--- config.mk ---
export PLATFORM = ihp-sg13g2
export DESIGN_NAME = uart_mmio_flat
export DESIGN_NICKNAME = d
export VERILOG_FILES = /design/src/rtl/uart_mmio_if.sv /design/src/rtl/uart_mmio.sv /design/src/flat_wrapper.sv
export SDC_FILE = /design/constraint.sdc
export NUM_CORES = 1
export LEC_CHECK = 0
export BUFFER_PORTS_ARGS = -buffer_cell sg13g2_buf_2
export CAP_MARGIN = 20
export CORE_UTILIZATION = 60
export DETAILED_ROUTE_END_ITERATION = 12
export PLACE_DENSITY = 0.82
export SLEW_MARGIN = 5
export SYNTH_ARGS = -nofsm -noshare
export SYNTH_HDL_FRONTEND = slang
export SYNTH_SLANG_ARGS = --single-unit
export TNS_END_PERCENT = 1
--- constraint.sdc ---
create_clock -name CLK -period 1.55 [get_ports CLK]
set_clock_uncertainty 0.1 [all_clocks]
set_input_delay 0.155 -clock CLK [delete_from_list [all_inputs] [get_ports CLK]]
set_output_delay 0.155 -clock CLK [all_outputs]
set_load 0.01 [all_outputs]
--- src/rtl/uart_mmio_if.sv ---
// Bus port between the core's data-memory stage and the UART peripheral.
// The core drives the access signals; the peripheral returns read data in the same cycle.
interface uart_mmio_if;
    logic        Sel;
    logic        Hold;
    logic        MemRead;
    logic [3:0]  MemWrite;
    logic [3:0]  Addr;
    logic [31:0] WriteData;
    logic [31:0] ReadData;

    modport master (
        output Sel, Hold, MemRead, MemWrite, Addr, WriteData,
        input  ReadData
    );

    modport slave (
        input  Sel, Hold, MemRead, MemWrite, Addr, WriteData,
        output ReadData
    );
endinterface

--- src/rtl/uart_mmio.sv ---
// Memory-mapped UART: TX FIFO and serialiser, RX deserialiser with a one-byte holding
// register, and a status register with write-1-to-clear sticky error bits.
module uart_mmio #(
    parameter int CLKS_PER_BIT = 868,
    parameter int TX_DEPTH     = 16
) (
    input  logic        CLK,
    input  logic        RESET,
    uart_mmio_if.slave  bus,
    output logic        TX,
    input  logic        RX
);
    localparam int CW = $clog2(CLKS_PER_BIT);
    localparam int AW = $clog2(TX_DEPTH);
    localparam logic [CW-1:0] CNT_LAST = CW'(CLKS_PER_BIT - 1);
    localparam logic [CW-1:0] CNT_HALF = CW'(CLKS_PER_BIT / 2 - 1);

    typedef enum logic [1:0] {S_IDLE, S_START, S_DATA, S_STOP} state_t;

    logic       acc;
    logic [1:0] reg_sel;
    logic       push_req, clr_req, rx_pop;

    assign acc      = bus.Sel & ~bus.Hold;
    assign reg_sel  = bus.Addr[3:2];
    assign push_req = acc & bus.MemWrite[0] & (reg_sel == 2'd0);
    assign clr_req  = acc & bus.MemWrite[0] & (reg_sel == 2'd2);
    assign rx_pop   = acc & bus.MemRead & (reg_sel == 2'd1);

    logic unused_bits;
    assign unused_bits = &{1'b0, bus.WriteData[31:8], bus.MemWrite[3:1], bus.Addr[1:0]};

    // ---------------- TX FIFO ----------------
    logic [7:0]  fifo_mem [TX_DEPTH];
    logic [AW:0] wr_ptr_reg, rd_ptr_reg;
    logic        fifo_empty, fifo_full, push_ok, overflow_set, tx_pop;

    assign fifo_empty   = (wr_ptr_reg == rd_ptr_reg);
    assign fifo_full    = (wr_ptr_reg[AW] != rd_ptr_reg[AW]) &&
                          (wr_ptr_reg[AW-1:0] == rd_ptr_reg[AW-1:0]);
    // A push into a full FIFO is refused even if the serialiser pops in the same cycle.
    assign push_ok      = push_req & ~fifo_full;
    assign overflow_set = push_req & fifo_full;

    always_ff @(posedge CLK) begin
        if (push_ok)
            fifo_mem[wr_ptr_reg[AW-1:0]] <= bus.WriteData[7:0];
    end

    always_ff @(posedge CLK) begin
        if (RESET) begin
            wr_ptr_reg <= '0;
            rd_ptr_reg <= '0;
        end else begin
            if (push_ok) wr_ptr_reg <= wr_ptr_reg + 1'b1;
            if (tx_pop)  rd_ptr_reg <= rd_ptr_reg + 1'b1;
        end
    end

    // ---------------- TX serialiser ----------------
    state_t          tx_state_reg;
    logic [CW-1:0]   tx_cnt_reg;
    logic [2:0]      tx_bit_reg;
    logic [7:0]      tx_shift_reg;
    logic            tx_reg;
    logic            tx_idle;

    assign tx_pop  = ~fifo_empty & ((tx_state_reg == S_IDLE) |
                     ((tx_state_reg == S_STOP) & (tx_cnt_reg == CNT_LAST)));
    assign tx_idle = fifo_empty & (tx_state_reg == S_IDLE);
    assign TX      = tx_reg;

    always_ff @(posedge CLK) begin
        if (RESET) begin
            tx_state_reg <= S_IDLE;
            tx_cnt_reg   <= '0;
            tx_bit_reg   <= '0;
            tx_shift_reg <= '0;
            tx_reg       <= 1'b1;
        end else begin
            case (tx_state_reg)
                S_IDLE: begin
                    tx_reg <= 1'b1;
                    if (tx_pop) begin
                        tx_state_reg <= S_START;
                        tx_shift_reg <= fifo_mem[rd_ptr_reg[AW-1:0]];
                        tx_cnt_reg   <= '0;
                        tx_reg       <= 1'b0;
                    end
                end
                S_START: begin
                    if (tx_cnt_reg == CNT_LAST) begin
                        tx_cnt_reg   <= '0;
                        tx_bit_reg   <= '0;
                        tx_state_reg <= S_DATA;
                        tx_reg       <= tx_shift_reg[0];
                    end else begin
                        tx_cnt_reg <= tx_cnt_reg + 1'b1;
                    end
                end
                S_DATA: begin
                    if (tx_cnt_reg == CNT_LAST) begin
                        tx_cnt_reg <= '0;
                        if (tx_bit_reg == 3'd7) begin
                            tx_state_reg <= S_STOP;
                            tx_reg       <= 1'b1;
                        end else begin
                            tx_bit_reg   <= tx_bit_reg + 1'b1;
                            tx_shift_reg <= {1'b0, tx_shift_reg[7:1]};
                            tx_reg       <= tx_shift_reg[1];
                        end
                    end else begin
                        tx_cnt_reg <= tx_cnt_reg + 1'b1;
                    end
                end
                default: begin
                    if (tx_cnt_reg == CNT_LAST) begin
                        tx_cnt_reg <= '0;
                        // Chain straight into the next frame so there is no idle gap.
                        if (tx_pop) begin
                            tx_state_reg <= S_START;
                            tx_shift_reg <= fifo_mem[rd_ptr_reg[AW-1:0]];
                            tx_reg       <= 1'b0;
                        end else begin
                            tx_state_reg <= S_IDLE;
                        end
                    end else begin
                        tx_cnt_reg <= tx_cnt_reg + 1'b1;
                    end
                end
            endcase
        end
    end

    // ---------------- RX deserialiser ----------------
    logic            rx_meta_reg, rx_sync_reg, rx_prev_reg;
    state_t          rx_state_reg;
    logic [CW-1:0]   rx_cnt_reg;
    logic [2:0]      rx_bit_reg;
    logic [7:0]      rx_shift_reg;
    logic            rx_stop_done, deliver, frame_bad;

    assign rx_stop_done = (rx_state_reg == S_STOP) & (rx_cnt_reg == CNT_LAST);
    assign deliver      = rx_stop_done & rx_sync_reg;
    assign frame_bad    = rx_stop_done & ~rx_sync_reg;

    always_ff @(posedge CLK) begin
        if (RESET) begin
            rx_meta_reg  <= 1'b1;
            rx_sync_reg  <= 1'b1;
            rx_prev_reg  <= 1'b1;
            rx_state_reg <= S_IDLE;
            rx_cnt_reg   <= '0;
            rx_bit_reg   <= '0;
            rx_shift_reg <= '0;
        end else begin
            rx_meta_reg <= RX;
            rx_sync_reg <= rx_meta_reg;
            rx_prev_reg <= rx_sync_reg;
            case (rx_state_reg)
                S_IDLE: begin
                    if (rx_prev_reg & ~rx_sync_reg) begin
                        rx_state_reg <= S_START;
                        rx_cnt_reg   <= '0;
                    end
                end
                S_START: begin
                    // Mid-bit re-check rejects short glitches without flagging anything.
                    if (rx_cnt_reg == CNT_HALF) begin
                        rx_cnt_reg   <= '0;
                        rx_bit_reg   <= '0;
                        rx_state_reg <= rx_sync_reg ? S_IDLE : S_DATA;
                    end else begin
                        rx_cnt_reg <= rx_cnt_reg + 1'b1;
                    end
                end
                S_DATA: begin
                    if (rx_cnt_reg == CNT_LAST) begin
                        rx_cnt_reg   <= '0;
                        rx_shift_reg <= {rx_sync_reg, rx_shift_reg[7:1]};
                        if (rx_bit_reg == 3'd7) rx_state_reg <= S_STOP;
                        else                    rx_bit_reg   <= rx_bit_reg + 1'b1;
                    end else begin
                        rx_cnt_reg <= rx_cnt_reg + 1'b1;
                    end
                end
                default: begin
                    if (rx_cnt_reg == CNT_LAST) begin
                        rx_cnt_reg   <= '0;
                        rx_state_reg <= S_IDLE;
                    end else begin
                        rx_cnt_reg <= rx_cnt_reg + 1'b1;
                    end
                end
            endcase
        end
    end

    // ---------------- RX holding register and sticky status ----------------
    logic       rx_valid_reg;
    logic [7:0] rx_byte_reg;
    logic       overrun_set;
    logic [2:0] sticky_set, sticky;

    assign overrun_set = deliver & rx_valid_reg & ~rx_pop;

    always_ff @(posedge CLK) begin
        if (RESET) begin
            rx_valid_reg <= 1'b0;
            rx_byte_reg  <= '0;
        end else if (deliver & ~overrun_set) begin
            rx_valid_reg <= 1'b1;
            rx_byte_reg  <= rx_shift_reg;
        end else if (rx_pop) begin
            rx_valid_reg <= 1'b0;
        end
    end

    // Order matches STATUS[5:3]: overrun, overflow, frame error.
    assign sticky_set = {frame_bad, overflow_set, overrun_set};

    generate
        for (genvar gi = 0; gi < 3; gi++) begin : g_sticky
            logic bit_reg;
            always_ff @(posedge CLK) begin
                if (RESET)
                    bit_reg <= 1'b0;
                else if (sticky_set[gi])
                    bit_reg <= 1'b1;
                else if (clr_req & bus.WriteData[3+gi])
                    bit_reg <= 1'b0;
            end
            assign sticky[gi] = bit_reg;
        end
    endgenerate

    always_comb begin
        bus.ReadData = '0;
        if (bus.Sel) begin
            case (reg_sel)
                2'd1:    bus.ReadData = {24'b0, rx_byte_reg};
                2'd2:    bus.ReadData = {26'b0, sticky, tx_idle, fifo_full, rx_valid_reg};
                default: bus.ReadData = '0;
            endcase
        end
    end
endmodule

--- src/flat_wrapper.sv ---
// flat-port wrapper written by rule: the top's interface ports become plain ports
module uart_mmio_flat 
#(
    parameter int CLKS_PER_BIT = 868,
    parameter int TX_DEPTH     = 16
)
  (CLK, RESET, TX, RX, bus_Sel, bus_Hold, bus_MemRead, bus_MemWrite, bus_Addr, bus_WriteData, bus_ReadData);
  uart_mmio_if bus_i ();
  input  logic CLK;
  input  logic RESET;
  output logic TX;
  input  logic RX;
  input wire logic [$bits(bus_i.Sel)-1:0] bus_Sel;
  input wire logic [$bits(bus_i.Hold)-1:0] bus_Hold;
  input wire logic [$bits(bus_i.MemRead)-1:0] bus_MemRead;
  input wire logic [$bits(bus_i.MemWrite)-1:0] bus_MemWrite;
  input wire logic [$bits(bus_i.Addr)-1:0] bus_Addr;
  input wire logic [$bits(bus_i.WriteData)-1:0] bus_WriteData;
  output wire logic [$bits(bus_i.ReadData)-1:0] bus_ReadData;
  assign bus_i.Sel = bus_Sel;
  assign bus_i.Hold = bus_Hold;
  assign bus_i.MemRead = bus_MemRead;
  assign bus_i.MemWrite = bus_MemWrite;
  assign bus_i.Addr = bus_Addr;
  assign bus_i.WriteData = bus_WriteData;
  assign bus_ReadData = bus_i.ReadData;
  uart_mmio #(.CLKS_PER_BIT(CLKS_PER_BIT), .TX_DEPTH(TX_DEPTH)) u_core (.CLK(CLK), .RESET(RESET), .bus(bus_i), .TX(TX), .RX(RX));
endmodule
--- ihp-sg13g2_excerpts/config.mk ---
# From ihp-sg13g2/config.mk (excerpt)
# The design's config.mk overrides what is set with ?=.
export DONT_USE_CELLS += \
sg13g2_lgcp_1 \
sg13g2_sighold \
sg13g2_slgcp_1 \
sg13g2_dfrbp_2
export MIN_ROUTING_LAYER    ?= Metal2
export MAX_ROUTING_LAYER    ?= Metal5
--- ihp-sg13g2_excerpts/tech.lef ---
# From ihp-sg13g2/lef/sg13g2_tech.lef (excerpt)
LAYER Metal2
  TYPE ROUTING ;
  DIRECTION VERTICAL ;
  PITCH 0.48 ;
  WIDTH 0.20 ;
END Metal2
LAYER Metal3
  TYPE ROUTING ;
  DIRECTION HORIZONTAL ;
  PITCH 0.42 ;
  WIDTH 0.20 ;
END Metal3
LAYER Metal4
  TYPE ROUTING ;
  DIRECTION VERTICAL ;
  PITCH 0.48 ;
  WIDTH 0.20 ;
END Metal4
LAYER Metal5
  TYPE ROUTING ;
  DIRECTION HORIZONTAL ;
  PITCH 0.42 ;
  WIDTH 0.20 ;
END Metal5
# From ihp-sg13g2/lef/sg13g2_stdcell.lef (excerpt)
SITE CoreSite
  CLASS CORE ;
  SIZE 0.48 BY 3.78 ;
END CoreSite
--- ihp-sg13g2_excerpts/setRC.tcl ---
# From ihp-sg13g2/setRC.tcl (excerpt)
# Resistance in kohm and capacitance in pF, per um of wire. Final timing uses extracted values instead.
set_layer_rc -layer Metal2 -resistance 2.53519E-03 -capacitance 1.69121E-04
set_layer_rc -layer Metal3 -resistance 1.54329E-03 -capacitance 1.82832E-04
set_layer_rc -layer Metal4 -resistance 6.31424E-04 -capacitance 1.66454E-04
set_layer_rc -layer Metal5 -resistance 6.84051E-04 -capacitance 8.57431E-05
set_wire_rc -signal -resistance 2.07259E-03 -capacitance 1.73072E-04
set_wire_rc -clock -resistance 2.48603E-03 -capacitance 1.44812E-04
--- ihp-sg13g2_excerpts/cells.lib ---
/* Parts of the Liberty data used for synthesis and timing (excerpt, values as in the source). It
   holds, for a selection of cell families, the type with the most total area after synthesis (run
   1). Some cells of the worst setup path after synthesis (run 1) are included. Delay tables are
   given for some arcs of that path, cut to the rows and columns near its slews and loads. Of an
   arc's conditions, only those that set its delay on the path are kept. Other cells, attributes and
   tables are omitted. */
/* ihp-sg13g2/lib/sg13g2_stdcell_typ_1p20V_25C.lib */
library (sg13g2_stdcell_typ_1p20V_25C) {
  delay_model : table_lookup;
  capacitive_load_unit (1,pf);
  leakage_power_unit : "1pW";
  time_unit : "1ns";
  voltage_unit : "1V";
  nom_temperature : 25;
  nom_voltage : 1.2;
  operating_conditions (sg13g2_stdcell_typ_1p20V_25C) {
    process : 1;
    temperature : 25;
    voltage : 1.2;
  }
  lu_table_template (TIMING_DELAY_7x7ds1) {
    variable_1 : input_net_transition;
    variable_2 : total_output_net_capacitance;
  }
  cell (sg13g2_and4_1) {
    area : 14.5152;
    pin (X) {
      direction : "output";
      function : "(A*B*C*D)";
      timing () {
        related_pin : "C";
        timing_sense : positive_unate;
        timing_type : combinational;
        cell_rise (TIMING_DELAY_7x7ds1) {
          index_1 ("0.0186, 0.0966");
          index_2 ("0.001, 0.0234");
          values ( \
            "0.135677, 0.218892", \
            "0.163985, 0.247489" \
          );
        }
      }
    }
    pin (A) {
      direction : "input";
      capacitance : 0.00236977;
    }
    pin (B) {
      direction : "input";
      capacitance : 0.00249579;
    }
    pin (C) {
      direction : "input";
      capacitance : 0.00249119;
    }
    pin (D) {
      direction : "input";
      capacitance : 0.00249915;
    }
  }
  cell (sg13g2_buf_1) {
    area : 7.2576;
    cell_leakage_power : 110.317;
    pin (X) {
      direction : "output";
      function : "A";
    }
    pin (A) {
      direction : "input";
      capacitance : 0.00226339;
    }
  }
  cell (sg13g2_dfrbpq_1) {
    area : 48.9888;
    cell_leakage_power : 510.516;
    pin (Q) {
      direction : "output";
      function : "IQ";
    }
    pin (CLK) {
      direction : "input";
      capacitance : 0.00276968;
    }
    pin (D) {
      direction : "input";
      capacitance : 0.00141962;
    }
    pin (RESET_B) {
      direction : "input";
      capacitance : 0.00508666;
    }
    ff (IQ,IQN) {
      clear : "RESET_B'";
      clocked_on : "CLK";
      next_state : "D";
    }
  }
  cell (sg13g2_mux2_1) {
    area : 18.144;
    cell_leakage_power : 246.339;
    pin (X) {
      direction : "output";
      function : "(!S*A0)+(S*A1)";
      timing () {
        related_pin : "S";
        timing_sense : negative_unate;
        timing_type : combinational;
        when : "(A0 * !A1)";
        cell_fall (TIMING_DELAY_7x7ds1) {
          index_1 ("0.0186, 0.0966");
          index_2 ("0.001, 0.0234");
          values ( \
            "0.138607, 0.204684", \
            "0.171992, 0.237997" \
          );
        }
      }
    }
    pin (A0) {
      direction : "input";
      capacitance : 0.00278055;
    }
    pin (A1) {
      direction : "input";
      capacitance : 0.00288461;
    }
    pin (S) {
      direction : "input";
      capacitance : 0.00505031;
    }
  }
  cell (sg13g2_nand3b_1) {
    area : 12.7008;
    pin (Y) {
      direction : "output";
      function : "!(!A_N*B*C)";
      timing () {
        related_pin : "B";
        timing_sense : negative_unate;
        timing_type : combinational;
        cell_rise (TIMING_DELAY_7x7ds1) {
          index_1 ("0.0186, 0.0966");
          index_2 ("0.001, 0.0234");
          values ( \
            "0.0291764, 0.0932452", \
            "0.0570372, 0.136611" \
          );
        }
      }
    }
    pin (A_N) {
      direction : "input";
      capacitance : 0.00222256;
    }
    pin (B) {
      direction : "input";
      capacitance : 0.00297309;
    }
    pin (C) {
      direction : "input";
      capacitance : 0.00298984;
    }
  }
  cell (sg13g2_xnor2_1) {
    area : 14.5152;
    pin (Y) {
      direction : "output";
      function : "!(A^B)";
      timing () {
        related_pin : "A";
        timing_sense : positive_unate;
        timing_type : combinational;
        when : "B";
        cell_rise (TIMING_DELAY_7x7ds1) {
          index_1 ("0.0186, 0.0966");
          index_2 ("0.001, 0.0234");
          values ( \
            "0.0729248, 0.140903", \
            "0.10391, 0.172873" \
          );
        }
      }
    }
    pin (A) {
      direction : "input";
      capacitance : 0.00562179;
    }
    pin (B) {
      direction : "input";
      capacitance : 0.00508831;
    }
  }
}
# Yosys cells after proc, flatten, opt, wreduce, memory -nomap -nowiden
# Memories as Yosys holds them, arrays and structs flattened. A register that Yosys moved wholly into a read port is not among the register bits.
# Cells that the tools add are included.
# word_totals
ff_bits	72
ramBits	128
input_bits	46
output_inout_bits	33
wordCells	156
mem_count	1
# memory_table
name	depth	width	read_ports	rd_ports_with_merged_regs	write_ports	line	text
u_core.fifo_mem	16	8	1	1	1	uart_mmio.sv:34	logic [7:0] fifo_mem [TX_DEPTH];
# classes
add_sub_neg	6
eq_ne	26
muxes	55
bitwise	29
reduce_logical	20
# ops
op	n
$mux 10	6
$mux 32	1
$mux 8	4
$pmux 8 s3	1
$mux 2	11
$and 1x1->1	21
$add 10x1->10 const B	2
$eq 10x10->1 const B	2
$pmux 10 s2	1
$mux 3	6
$mux 1	17
$ne 2x1->1 const B	8
$pmux 8 s2	1
$reduce_and 4->1	4
$reduce_bool 2->1	7
$pmux 2 s3	2
$pmux 3 s2	2
$add 5x1->5 const B	2
$eq 10x9->1 const B	1
$eq 2x2->1 const B	5
$reduce_and 5->1	2
$mux 4	2
$not 1->1	7
$add 3x1->3 const B	2
13 further kinds	19

# Logic depth before layout (Yosys ltp)
# Gate-level depths: netlist (run 1).
# depth
ltp_word	9
mapped_depth	9
ltp_nobuf	6

# Worst setup path before layout (run 1)
# Ideal clock, no wire load.
# synth_timing
path_kind	register -> register
from	register u_core.wr_ptr_reg[2]
to	memory u_core.fifo_mem[11][3]
setup_ps	122
t_arrival_ps	1163
required_time_ps	1328
setup_slack_ps	165
path_stages_with_launch	10
path_buffers	3
synth_period_minus_slack_ps	1385
path_cell_list	dfrbpq_1 > buf_8 > xnor2_1 > and4_1 > buf_4 > a21oi_2 > and2_2 > nand3b_1 > buf_4 > mux2_1
# synth_via
elab_chain_cells	6
# synth_rtl
item	line	text
start, declared	uart_mmio.sv:35	logic [AW:0] wr_ptr_reg, rd_ptr_reg;
start signal, assigned	uart_mmio.sv:55	if (push_ok) wr_ptr_reg <= wr_ptr_reg + 1'b1;
$eq 4x4->1	uart_mmio.sv:40	(wr_ptr_reg[AW-1:0] == rd_ptr_reg[AW-1:0]);
$logic_and 1x1->1	uart_mmio.sv:39	assign fifo_full = (wr_ptr_reg[AW] != rd_ptr_reg[AW]) &&
$not 1->1	uart_mmio.sv:42	assign push_ok = push_req & ~fifo_full;
$and 1x1->1	uart_mmio.sv:42	
$mux 1	uart_mmio.sv:46	if (push_ok)
$mux 1 (implied by the code)	uart_mmio.sv:47	fifo_mem[wr_ptr_reg[AW-1:0]] <= bus.WriteData[7:0];
end, declared	uart_mmio.sv:34	
# Several ways; a longest one is shown, not always the timed one.

# Worst setup path after layout (run 1)
# layout_timing
from	register u_core.wr_ptr_reg[0]
to	output bus_ReadData[2]
# layout_via
elab_chain_cells	4
# layout_rtl
item	line	text
$eq 5x5->1	uart_mmio.sv:38	assign fifo_empty = (wr_ptr_reg == rd_ptr_reg);
$and 1x1->1	uart_mmio.sv:70	assign tx_idle = fifo_empty & (tx_state_reg == S_IDLE);
$pmux 8 s2	uart_mmio.sv:240	case (reg_sel)
$mux 32	uart_mmio.sv:239	if (bus.Sel) begin
end, declared	flat_wrapper.sv:19	output wire logic [$bits(bus_i.ReadData)-1:0] bus_ReadData;
# No other way between the ends.

# Use of the excerpt's cells after synthesis (run 1)
# synth_cells_by_type
cell	n	area_um2
dfrbpq_1	204	9993.7
mux2_1	143	2594.6
buf_1	76	551.6
xnor2_1	15	217.7
and4_1	8	116.1
nand3b_1	5	63.5
other types (33)	492	5202.9
all cells	943	18740.1

# Slew, load and delay along the worst setup path after synthesis (run 1)
# Ideal clock, no wire load.
# synth_launch
path_kind	register -> register
launch_clk_at_ns	0.0000
# synth_path_arcs
cell	arc	edge_in_out	input_transition_ns	fanout	load_cap_pF	cell_delay_ns
dfrbpq_1	CLK->Q	rise->rise	0.0000	1	0.0087	0.1698
buf_8	A->X	rise->rise	0.0467	9	0.0333	0.0822
xnor2_1	A->Y	rise->rise	0.0312	2	0.0057	0.0921
and4_1	C->X	rise->rise	0.0851	1	0.0039	0.1705
buf_4	A->X	rise->rise	0.0427	7	0.0307	0.1081
a21oi_2	A2->Y	rise->fall	0.0481	6	0.0216	0.0967
and2_2	B->X	fall->fall	0.1122	3	0.0086	0.1307
nand3b_1	B->Y	fall->rise	0.0317	1	0.0039	0.0424
buf_4	A->X	rise->rise	0.0387	8	0.0408	0.1142
mux2_1	S->X	rise->fall	0.0574	1	0.0014	0.1565
# synth_path_end
t_arrival_ns	1.1631
required_time_ns	1.3280
setup_slack_ns	0.1648

==> impl_results.md, run 1 <==
* Crit Reg-Reg Startpoint: u_core.wr_ptr_reg[0]
* Fin Setup TNS at -0.00260 ns
* Final Cycle Share at 100%
* Post-DR vias/cell at 5.85
* CTS sink cnt at 204
* Post-layout min period at 1.55 ns
* Top_reg_cell synth: dfrbpq_1
* Max reg flops at 128
* WP data required at 1.29 ns
* Power after layout at 13.2 mW
* Simple-Gate Fraction of Synth Area at 13.9%
* Static Leak at 680 nW
* Hold path startpoint: bus_MemWrite[0]
* Max-fanout violation count at 0
* Power per Cell Area at 592 nW/um2
* Max stage delay on crit path at 0.19 ns
* Post-DP HPWL at 23.4 mm
* Top Metal Used: Metal5
* Worst hold path type: in2reg
* Sequential area share after synthesis at 53.3%
* End of the worst register-to-register path: u_core.fifo_mem[4][5]
* Syn Area/Cell at 19.9 um2
* Area leader, netlist: dfrbpq_1
* Mapped Area at 18700 um2
* Final Util at 72.7%
* Pin slew with the least headroom to its limit at 0.293 ns
* Metal3 WL post-DR at 13.4 mm
* GPL Wtd Cong at 0.501
* Compound-Gate Fraction of Synth Area at 6.80%
* Synth Register Bits at 204
* Power Internal at 10.8 mW
* Gr usage total at 9.51%
* Routed Metal2 length at 17.7 mm
* CP max stage cell: dfrbpq_2
* Tap cell count at 0
* Crit path DAT at 1.30 ns
* Share of post-route cells with drive strength above 1 at 9.73%
* Hold depth at 4
* Layout Nets at 1288
* Post-route ant nets at 0
* # setup viols final at 1
* Max-Slew Margin vs Limit at 88.3%
* Ant diodes at 0
* Startpoint Class: flop
* DRC at 0
* Cell total after placement at 1193
* Worst Hold Path EP: u_core.g_sticky[1].bit_reg
* Full die area at 44800 um2
* Worst path cell trace: xnor2_1, nand4_1, buf_2, nor3_2, a22oi_1, nor2b_1, buf_2
* I/O Buffers at 25
* # rows at 46
* Metal4 WL post-DR at 729 um
* Fin. Hold Viols at 0
* Switching Fraction at 18.0%
* Worst VDD drop at 10.8 mV
* Max H-tree Level at 2
* Clock Path Buffers at 3
* Die X-Extent at 212 um
* RSZ-0062 raised after global routing: yes
* Most used cell along the critical path: buf_2
* Clock Latency Late Sink at 0.30 ns
* Ports at 79
* CTS tree: done
* Global-route wire length before repair at 50.4 mm
* Xor-xnor portion of the synthesized cell area at 2.25%
* Crit. End Element: output port
* Initial DRC count at 472
* Clock network fraction of design power at 33.0%
* Syn Inst Count at 943
* Reg power frac at 56.4%
* P_sw at 2.37 mW
* CTS Root Cell: buf_8
* Multiplexer area fraction after synthesis at 17.5%
* Combinational power share at 10.6%
* Synth area leaders: dfrbpq_1, mux2_1, mux4_1
* Core ar. at 30600 um2
* Pin count of the biggest net entering global routing at 9
* Violated checks: setup timing
* Reg clk slew, reported paths at 0.03 ns
* Fill count at 1236
* Reg2reg path depth at 11
* Crit path max fanout at 2
* Max Cap Violations at 0
* Share of the synthesized area in the top cell type at 53.3%
* Setup ws final at -0.00260 ns
* Vias in the first global route at 7584
* Area Overhead vs Synth at 18.8%
* Final Max Tran Viols at 0
* Overflow after GRT at 0
* Kind of critical path: reg2out
* R2R setup slack at 0.01 ns
* Count of different cell masters after synthesis at 39
* DR WL/cell at 25.6 um
* Die H at 212 um
* TritonRoute pass-1 iters at 4
* Synth warnings at 1
* Largest family of logic cells by synthesized area: multiplexers
* CTS buffer count at 31
* Post-route insts no fill at 1243
* Routed vias at 7274
* Initial antenna violation count at 0
* Final WL at 31.9 mm
* Status: complete, but fails checks
* Effective utilization at floorplan at 61.2%
* Max Fclk at 0.644 GHz
* Setup WS pre-CTS at -0.0199 ns
worst max-delay path, delay by kind of cell (launching register included):
kind | cells | cell delay (ns)
buffers and inverters | 2 | 0.23
xor gates and xnor gates | 1 | 0.10
and+or+nand+nor | 3 | 0.37
AOI/OAI and AO/OA | 1 | 0.11
DFF | 1 | 0.19
per-layer routing:
metal   GRT usage [%]  up-vias
Metal1              -     3811
Metal2           24.8     3307
Metal3           14.3      154
Metal4         0.0593        2
Metal5              0        -
area by class of cell:
class / count / area [um2] / area share (%)
multi-input cells: 608 / 7590 / 34.1
tie cells: 228 / 1650 / 7.43
repair buffers: 152 / 1520 / 6.81
inverters: 17 / 94.3 / 0.424
clock inverters: 1 / 10.9 / 0.0489
flip-flops and latches: 204 / 10000 / 45.0
clock buffers: 33 / 1390 / 6.24
synthesized netlist by cell type, types with 15 or more instances:
cell	n
a21oi_1	41
nand2b_1	27
mux4_1	18
buf_1	76
o21ai_1	46
nor2b_1	17
dfrbpq_1	204
nand2_1	71
buf_2	15
mux2_1	143
nor2_1	59
nand3_1	29
xnor2_1	15
inv_1	17
a22oi_1	22
worst max path at each step:
| stage | slack [ns] | endpoint | depth (start not counted) | startpoint |
|---|---|---|---|---|
| final | -0.003 | bus_ReadData[2] | 7 | u_core.wr_ptr_reg[0] |
| after global routing | -0.16 | bus_ReadData[2] | 7 | u_core.rd_ptr_reg[2] |
| after detailed placement | -0.02 | u_core.fifo_mem[10][5] | 8 | bus_MemWrite[0] |
| after floorplan | 0.16 | u_core.fifo_mem[11][3] | 9 | u_core.wr_ptr_reg[2] |
| after CTS | -0.0006 | bus_ReadData[2] | 7 | u_core.rd_ptr_reg[3] |
| after global placement | 0.01 | u_core.fifo_mem[10][6] | 8 | bus_Hold |
power groups by stage:
stage | combinational, mW | clock [mW] | sequential, mW
after detailed placement | 1.29 | 0 | 7.49
after floorplan | 0.981 | 0 | 7.45
after global routing | 1.53 | 4.57 | 7.43
after global placement | 1.28 | 0 | 7.48
after CTS | 1.36 | 4.39 | 7.42
final | 1.40 | 4.35 | 7.43
timing repair:
item / 4_1_cts / 5_1_grt
setup buffers: 10 / 0
setup endpoints to repair: 2 / 75
hold endpoints to repair: 16 / 0
hold buffers: 6 / 0
cloned: 0 / 0
pin swaps: 5 / 8
gates resized for setup: 8 / 14
stage by stage:
stage          cell area, um2  hold slack (ns)
6_report                22300           0.0547
5_1_grt                 22300           0.0358
4_1_cts                 22200           0.0360
3_5_place_dp            20600            0.177
3_3_place_gp            20600            0.171
2_1_floorplan           20400            0.160
kinds of logic after synthesis:
group,Yosys count
buf+inv,129
compound gates,127
other cells,2
simple gates,291
flops,204
xor+xnor,29
mux,161
placed cells by master, fill, tap and decap left out, drive strengths merged, types with 5 or more instances in the layout:
cell type and count:
dfrbpq 204, o21ai 46, buf 179, mux4 18, and3 6, nor2 61, tielo 24, nand4 14
nor4 11, nand2b 27, a21o 8, dlygate4sd3 6, xor2 14, a221oi 7, nor2b 18, inv 18
nand2 73, or2 7, nand3b 5, a22oi 22, mux2 143, nand3 29, and4 8, and2 12
nor3 17, a21oi 44, xnor2 15, tiehi 204
(Power assumes the default switching activity.)
==> run 2, diff against run 1 <==
- CORE_UTILIZATION: 60 -> 31
- PLACE_DENSITY: 0.82 -> unset
==> impl_results.md, run 2 (synthesized netlist as in run 1, its figures left out) <==
* Status: complete, but fails checks
* Violated checks: setup timing
* WP data required at 1.62 ns
* Post-DR vias/cell at 5.62
* Crit path max fanout at 8
* DR WL/cell at 25.7 um
* RSZ-0062 raised after global routing: yes
* Die X-Extent at 281 um
* Crit path DAT at 1.64 ns
* Share of post-route cells with drive strength above 1 at 10.2%
* Worst VDD drop at 10.8 mV
* Crit path launch: u_core.rd_ptr_reg[0]
* Worst hold path type: in2reg
* Metal3 WL post-DR at 14.7 mm
* Hold Worst Slack at 0.0328 ns
* Metal4 WL post-DR at 223 um
* CTS buffer count at 31
* Tap cell count at 0
* Post-route ant nets at 0
* Clock Latency Late Sink at 0.30 ns
* Pin slew with the least headroom to its limit at 0.275 ns
* Fill count at 3649
* Vias in the first global route at 7548
* Ant diodes at 0
* I/O Buffers at 25
* Max-fanout violation count at 0
* Final Cycle Share at 101%
* Core ar. at 59300 um2
* Effective utilization at floorplan at 31.6%
* Max Fclk at 0.640 GHz
* Dpl cell area at 20700 um2
* DRC at 0
* # rows at 64
* Max-Slew Margin vs Limit at 89.0%
* Post-layout min period at 1.56 ns
* Initial DRC count at 260
* Area Overhead vs Synth at 19.4%
* Pin count of the biggest net entering global routing at 9
* Crit Reg-Reg Startpoint: u_core.rd_ptr_reg[0]
* Full die area at 78900 um2
* Global-route wire length before repair at 50.8 mm
* Initial antenna violation count at 0
* Layout Nets at 1300
* Reg clk slew, reported paths at 0.03 ns
* CTS sink cnt at 204
* Post-DP HPWL at 24.4 mm
* Die H at 281 um
* TritonRoute pass-1 iters at 4
* Most frequent cells in the layout: tiehi, dfrbpq_1, mux2_1
* Commonest non-fill, non-tap cell in the layout: tiehi
* Startpoint Class: flop
* Setup ws final at -0.0132 ns
* # setup viols final at 10
* CTS tree: done
* Post-route cell area at 22400 um2
* Gr usage total at 5.35%
* Fin. Hold Viols at 0
* Hold path startpoint: bus_WriteData[3]
* Final WL at 32.3 mm
* Routed Metal2 length at 17.3 mm
* Routed vias at 7049
* Total area of sequential cells at 10000 um2
* Max Cap Violations at 0
* Ports at 79
* Top Metal Used: Metal5
* Kind of critical path: reg2reg
* Final Max Tran Viols at 0
* Multi-input gate area in the final layout at 7590 um2
* Power per Cell Area at 587 nW/um2
* Overflow after GRT at 0
* Max reg flops at 128
* Static Leak at 2430 nW
* Clock Path Buffers at 3
* GPL Wtd Cong at 0.478
* Crit. End Element: flop
* Max H-tree Level at 2
* CTS Root Cell: buf_8
-- run 2: changes by cell type in the layout (fill, tap and decap cells not counted), sizes merged --
cell	change
dlygate4sd3	+1
buf	+11
-- run 2: path summary, 6_finish.rpt --
kind                                              end  slack, ns  cells after the start
worst min-delay path            u_core.fifo_mem[9][3]       0.03                      2
worst max-delay path            u_core.fifo_mem[6][5]      -0.01                     10
worst max register to register  u_core.fifo_mem[6][5]      -0.01                     10
worst min register to register     u_core.rx_sync_reg       0.18                      1
-- run 2: worst max-delay path: stages (launching register included) --
cell,delay [ns]
dfrbpq_2,0.21
xnor2_1,0.11
nand4_1,0.17
buf_1,0.10
buf_1,0.06
buf_1,0.06
o21ai_1,0.17
nor3_2,0.10
and2_1,0.11
buf_8,0.10
mux2_1,0.14
-- run 2: report_power, final --
group	switching, mW	internal (mW)	total (mW)
combinational	0.730	0.588	1.32
clock	1.52	2.85	4.37
sequential	0.102	7.35	7.45
total	2.35	10.8	13.1
-- run 2: cell type report --
cell class | instances | area share, %
Clock buffer | 33 | 6.21
Multi-Input combinational cell | 608 | 33.9
Sequential cell | 204 | 44.8
Clock inverter | 1 | 0.0487
Inverter | 17 | 0.414
Timing Repair Buffer | 164 | 7.27
Tie cell | 228 | 7.40
-- run 2: per-stage QoR --
stage	TNS [ns]	setup WS, ns	instances	util, %	power, mW
after floorplan	0	0.165	1169	-	8.43
after global placement	-1.01	-0.0648	1205	35.0	8.75
after detailed placement	-0.965	-0.0670	1205	35.0	8.76
after CTS	-0.0788	-0.0340	1256	37.7	13.2
after global routing	-3.09	-0.132	1255	37.7	13.5
final	-0.0635	-0.0132	1255	37.7	13.1
-- run 2: metal layers --
metal / vias up / track usage (%)
Metal2: 3166 / 12.9
Metal4: 2 / 0.0542
Metal5: - / 0
Metal3: 47 / 8.85
Metal1: 3834 / -
-- run 2: timing repair --
action,4_1_cts,5_1_grt
endpoints found under the setup margin,2,56
hold buffers,7,0
resized for setup,9,8
setup buffers,10,0
pin swaps,6,8
hold endpoints to repair,13,0
==> run 3, diff against run 2 <==
--- a/config.mk
+++ b/config.mk
@@ -11,2 +11,4 @@
 export DETAILED_ROUTE_END_ITERATION = 12
+export MAX_ROUTING_LAYER = Metal4
+export PLACE_DENSITY_LB_ADDON = 0.08
 export SLEW_MARGIN = 5
==> constraint.sdc (replaced) <==
create_clock -name CLK -period 1.55 [get_ports CLK]
set_clock_uncertainty 0.1 [all_clocks]
set_input_delay 0.31 -clock CLK [delete_from_list [all_inputs] [get_ports CLK]]
set_output_delay 0.31 -clock CLK [all_outputs]
set_load 0.01 [all_outputs]
==> impl_results.md, run 3 (synthesized netlist as in run 1, its figures left out) <==
* Status: complete, but fails checks
* Violated checks: setup timing
* Most frequent cells in the layout: tiehi, dfrbpq_1, mux2_1
* Ant diodes at 0
* Overflow after GRT at 0
* Initial DRC count at 305
* Full die area at 78900 um2
* Crit path max fanout at 3
* R2R setup slack at 0.05 ns
* DRC at 0
* Pin count of the biggest net entering global routing at 9
* Reg2reg path depth at 7
* Worst hold path type: in2reg
* Ports at 79
* Family with the most delay on the worst path: simple AND/OR/NAND/NOR gates
* Kind of critical path: reg2out
* Fin Setup TNS at -0.125 ns
* # hold bufs at CTS at 0
* Fin. Hold Viols at 0
* CTS Root Cell: buf_8
* Final Cycle Share at 106%
* Post-route insts no fill at 1256
* Tap cell count at 0
* RSZ-0062 raised after global routing: yes
* Bufs and invs on worst path at 2
* Max stage delay on crit path at 0.19 ns
* Effective utilization at floorplan at 31.6%
* Max Fclk at 0.608 GHz
* CTS buffer count at 31
* Hold depth at 2
* Worst VDD drop at 9.87 mV
* Setup ws final at -0.0942 ns
* Max H-tree Level at 2
* Die H at 281 um
* End of the worst register-to-register path: u_core.fifo_mem[9][0]
* Global-route wire length before repair at 54.6 mm
* Crit. End Element: output port
* Max-Slew Margin vs Limit at 87.6%
* # setup viols final at 2
* Final Max Tran Viols at 0
* Static Leak at 2420 nW
* Startpoint Class: flop
* Worst path cell trace: xnor2_1, nand4_1, buf_2, nor3_2, a22oi_1, nor2b_1, buf_2
* Reg clk slew, reported paths at 0.03 ns
* # rows at 64
* Hold path startpoint: RX
* Crit Reg-Reg Startpoint: u_core.wr_ptr_reg[2]
* Pin slew with the least headroom to its limit at 0.312 ns
* Commonest non-fill, non-tap cell in the layout: tiehi
* Area Overhead vs Synth at 19.7%
* DR WL/cell at 28.6 um
* Power after layout at 13.3 mW
* GPL Wtd Cong at 0.587
* Share of post-route cells with drive strength above 1 at 10.9%
* Max Cap Violations at 0
* Post-route ant nets at 0
* Cell total after placement at 1219
* TritonRoute pass-1 iters at 6
* CP max stage cell: dfrbpq_1
* Most used cell along the critical path: buf_2
* Die X-Extent at 281 um
* WP data required at 1.14 ns
* Post-DP HPWL at 26.5 mm
* Clock Latency Late Sink at 0.31 ns
* Max reg flops at 128
* Routed vias at 6969
* Core ar. at 59300 um2
* Post-layout min period at 1.64 ns
* Max-fanout violation count at 0
* Clock Path Buffers at 3
* I/O Buffers at 25
* Layout Nets at 1301
* Initial antenna violation count at 0
* Crit path DAT at 1.23 ns
* Power per Cell Area at 592 nW/um2
* CTS sink cnt at 204
* Final WL at 35.9 mm
* CTS tree: done
* Post-DR vias/cell at 5.55
* Worst Hold Path EP: u_core.rx_meta_reg
* Gr usage total at 8.24%
* Vias in the first global route at 7682
run 3: cell types whose count changed in the layout (fill, tap and decap cells not counted), sizes merged:
cell,delta
buf,+8
dlygate4sd3,-7
run 3: power breakdown:
part	internal (mW)	total [mW]	switching [mW]
clock	2.85	4.46	1.61
sequential	7.35	7.42	0.0760
combinational	0.612	1.40	0.787
total	10.8	13.3	2.47
run 3: cell type report:
type,count,area [um2]
inverters,17,92.5
multi-input cells,608,7590
clock inverters,1,10.9
flip-flops and latches,204,10000
tie cells,228,1650
repair buffers,165,1690
clock buffers,33,1390
fillers,3709,36900
run 3: timing repair:
item,4_1_cts,5_1_grt
pin swaps,4,8
setup endpoints to repair,2,57
gates resized for setup,6,7
setup buffers,2,1
run 3: per-stage QoR:
step	util, %	area [um2]	hold slack, ns	setup slack, ns
finish	37.8	22400	0.0705	-0.0942
global route	37.8	22400	0.0376	-0.230
CTS	37.8	22400	0.0380	-0.173
detailed placement	35.4	21000	0.171	-0.162
global placement	35.4	21000	0.169	-0.152
floorplan	-	20400	0.163	0.0974
run 3: worst max-delay path by stage:
stage | start | end | cells after the start
final | u_core.wr_ptr_reg[1] | bus_ReadData[2] | 7
after global routing | u_core.rd_ptr_reg[2] | bus_ReadData[2] | 7
after CTS | u_core.rd_ptr_reg[2] | bus_ReadData[2] | 7
after detailed placement | bus_Hold | u_core.fifo_mem[2][4] | 8
after global placement | bus_Hold | u_core.fifo_mem[11][3] | 9
after floorplan | bus_Sel | u_core.fifo_mem[8][3] | 8
run 3: worst reg2reg max path, stage delays in order (launching register included):
cell and delay, ns:
dfrbpq_1 0.19, xnor2_1 0.12, and4_1 0.30, a21oi_2 0.13, and2_2 0.13, nand2_1 0.09
buf_4 0.15, mux2_1 0.17
run 3: layer usage:
layer / routed length [um] / vias to the layer above / global-route usage (%)
Metal3: 16700 / 36 / 10.1
Metal1: - / 3839 / -
Metal2: 19000 / 3094 / 14.1
Metal5: 0 / - / -
Metal4: 137 / 0 / 0
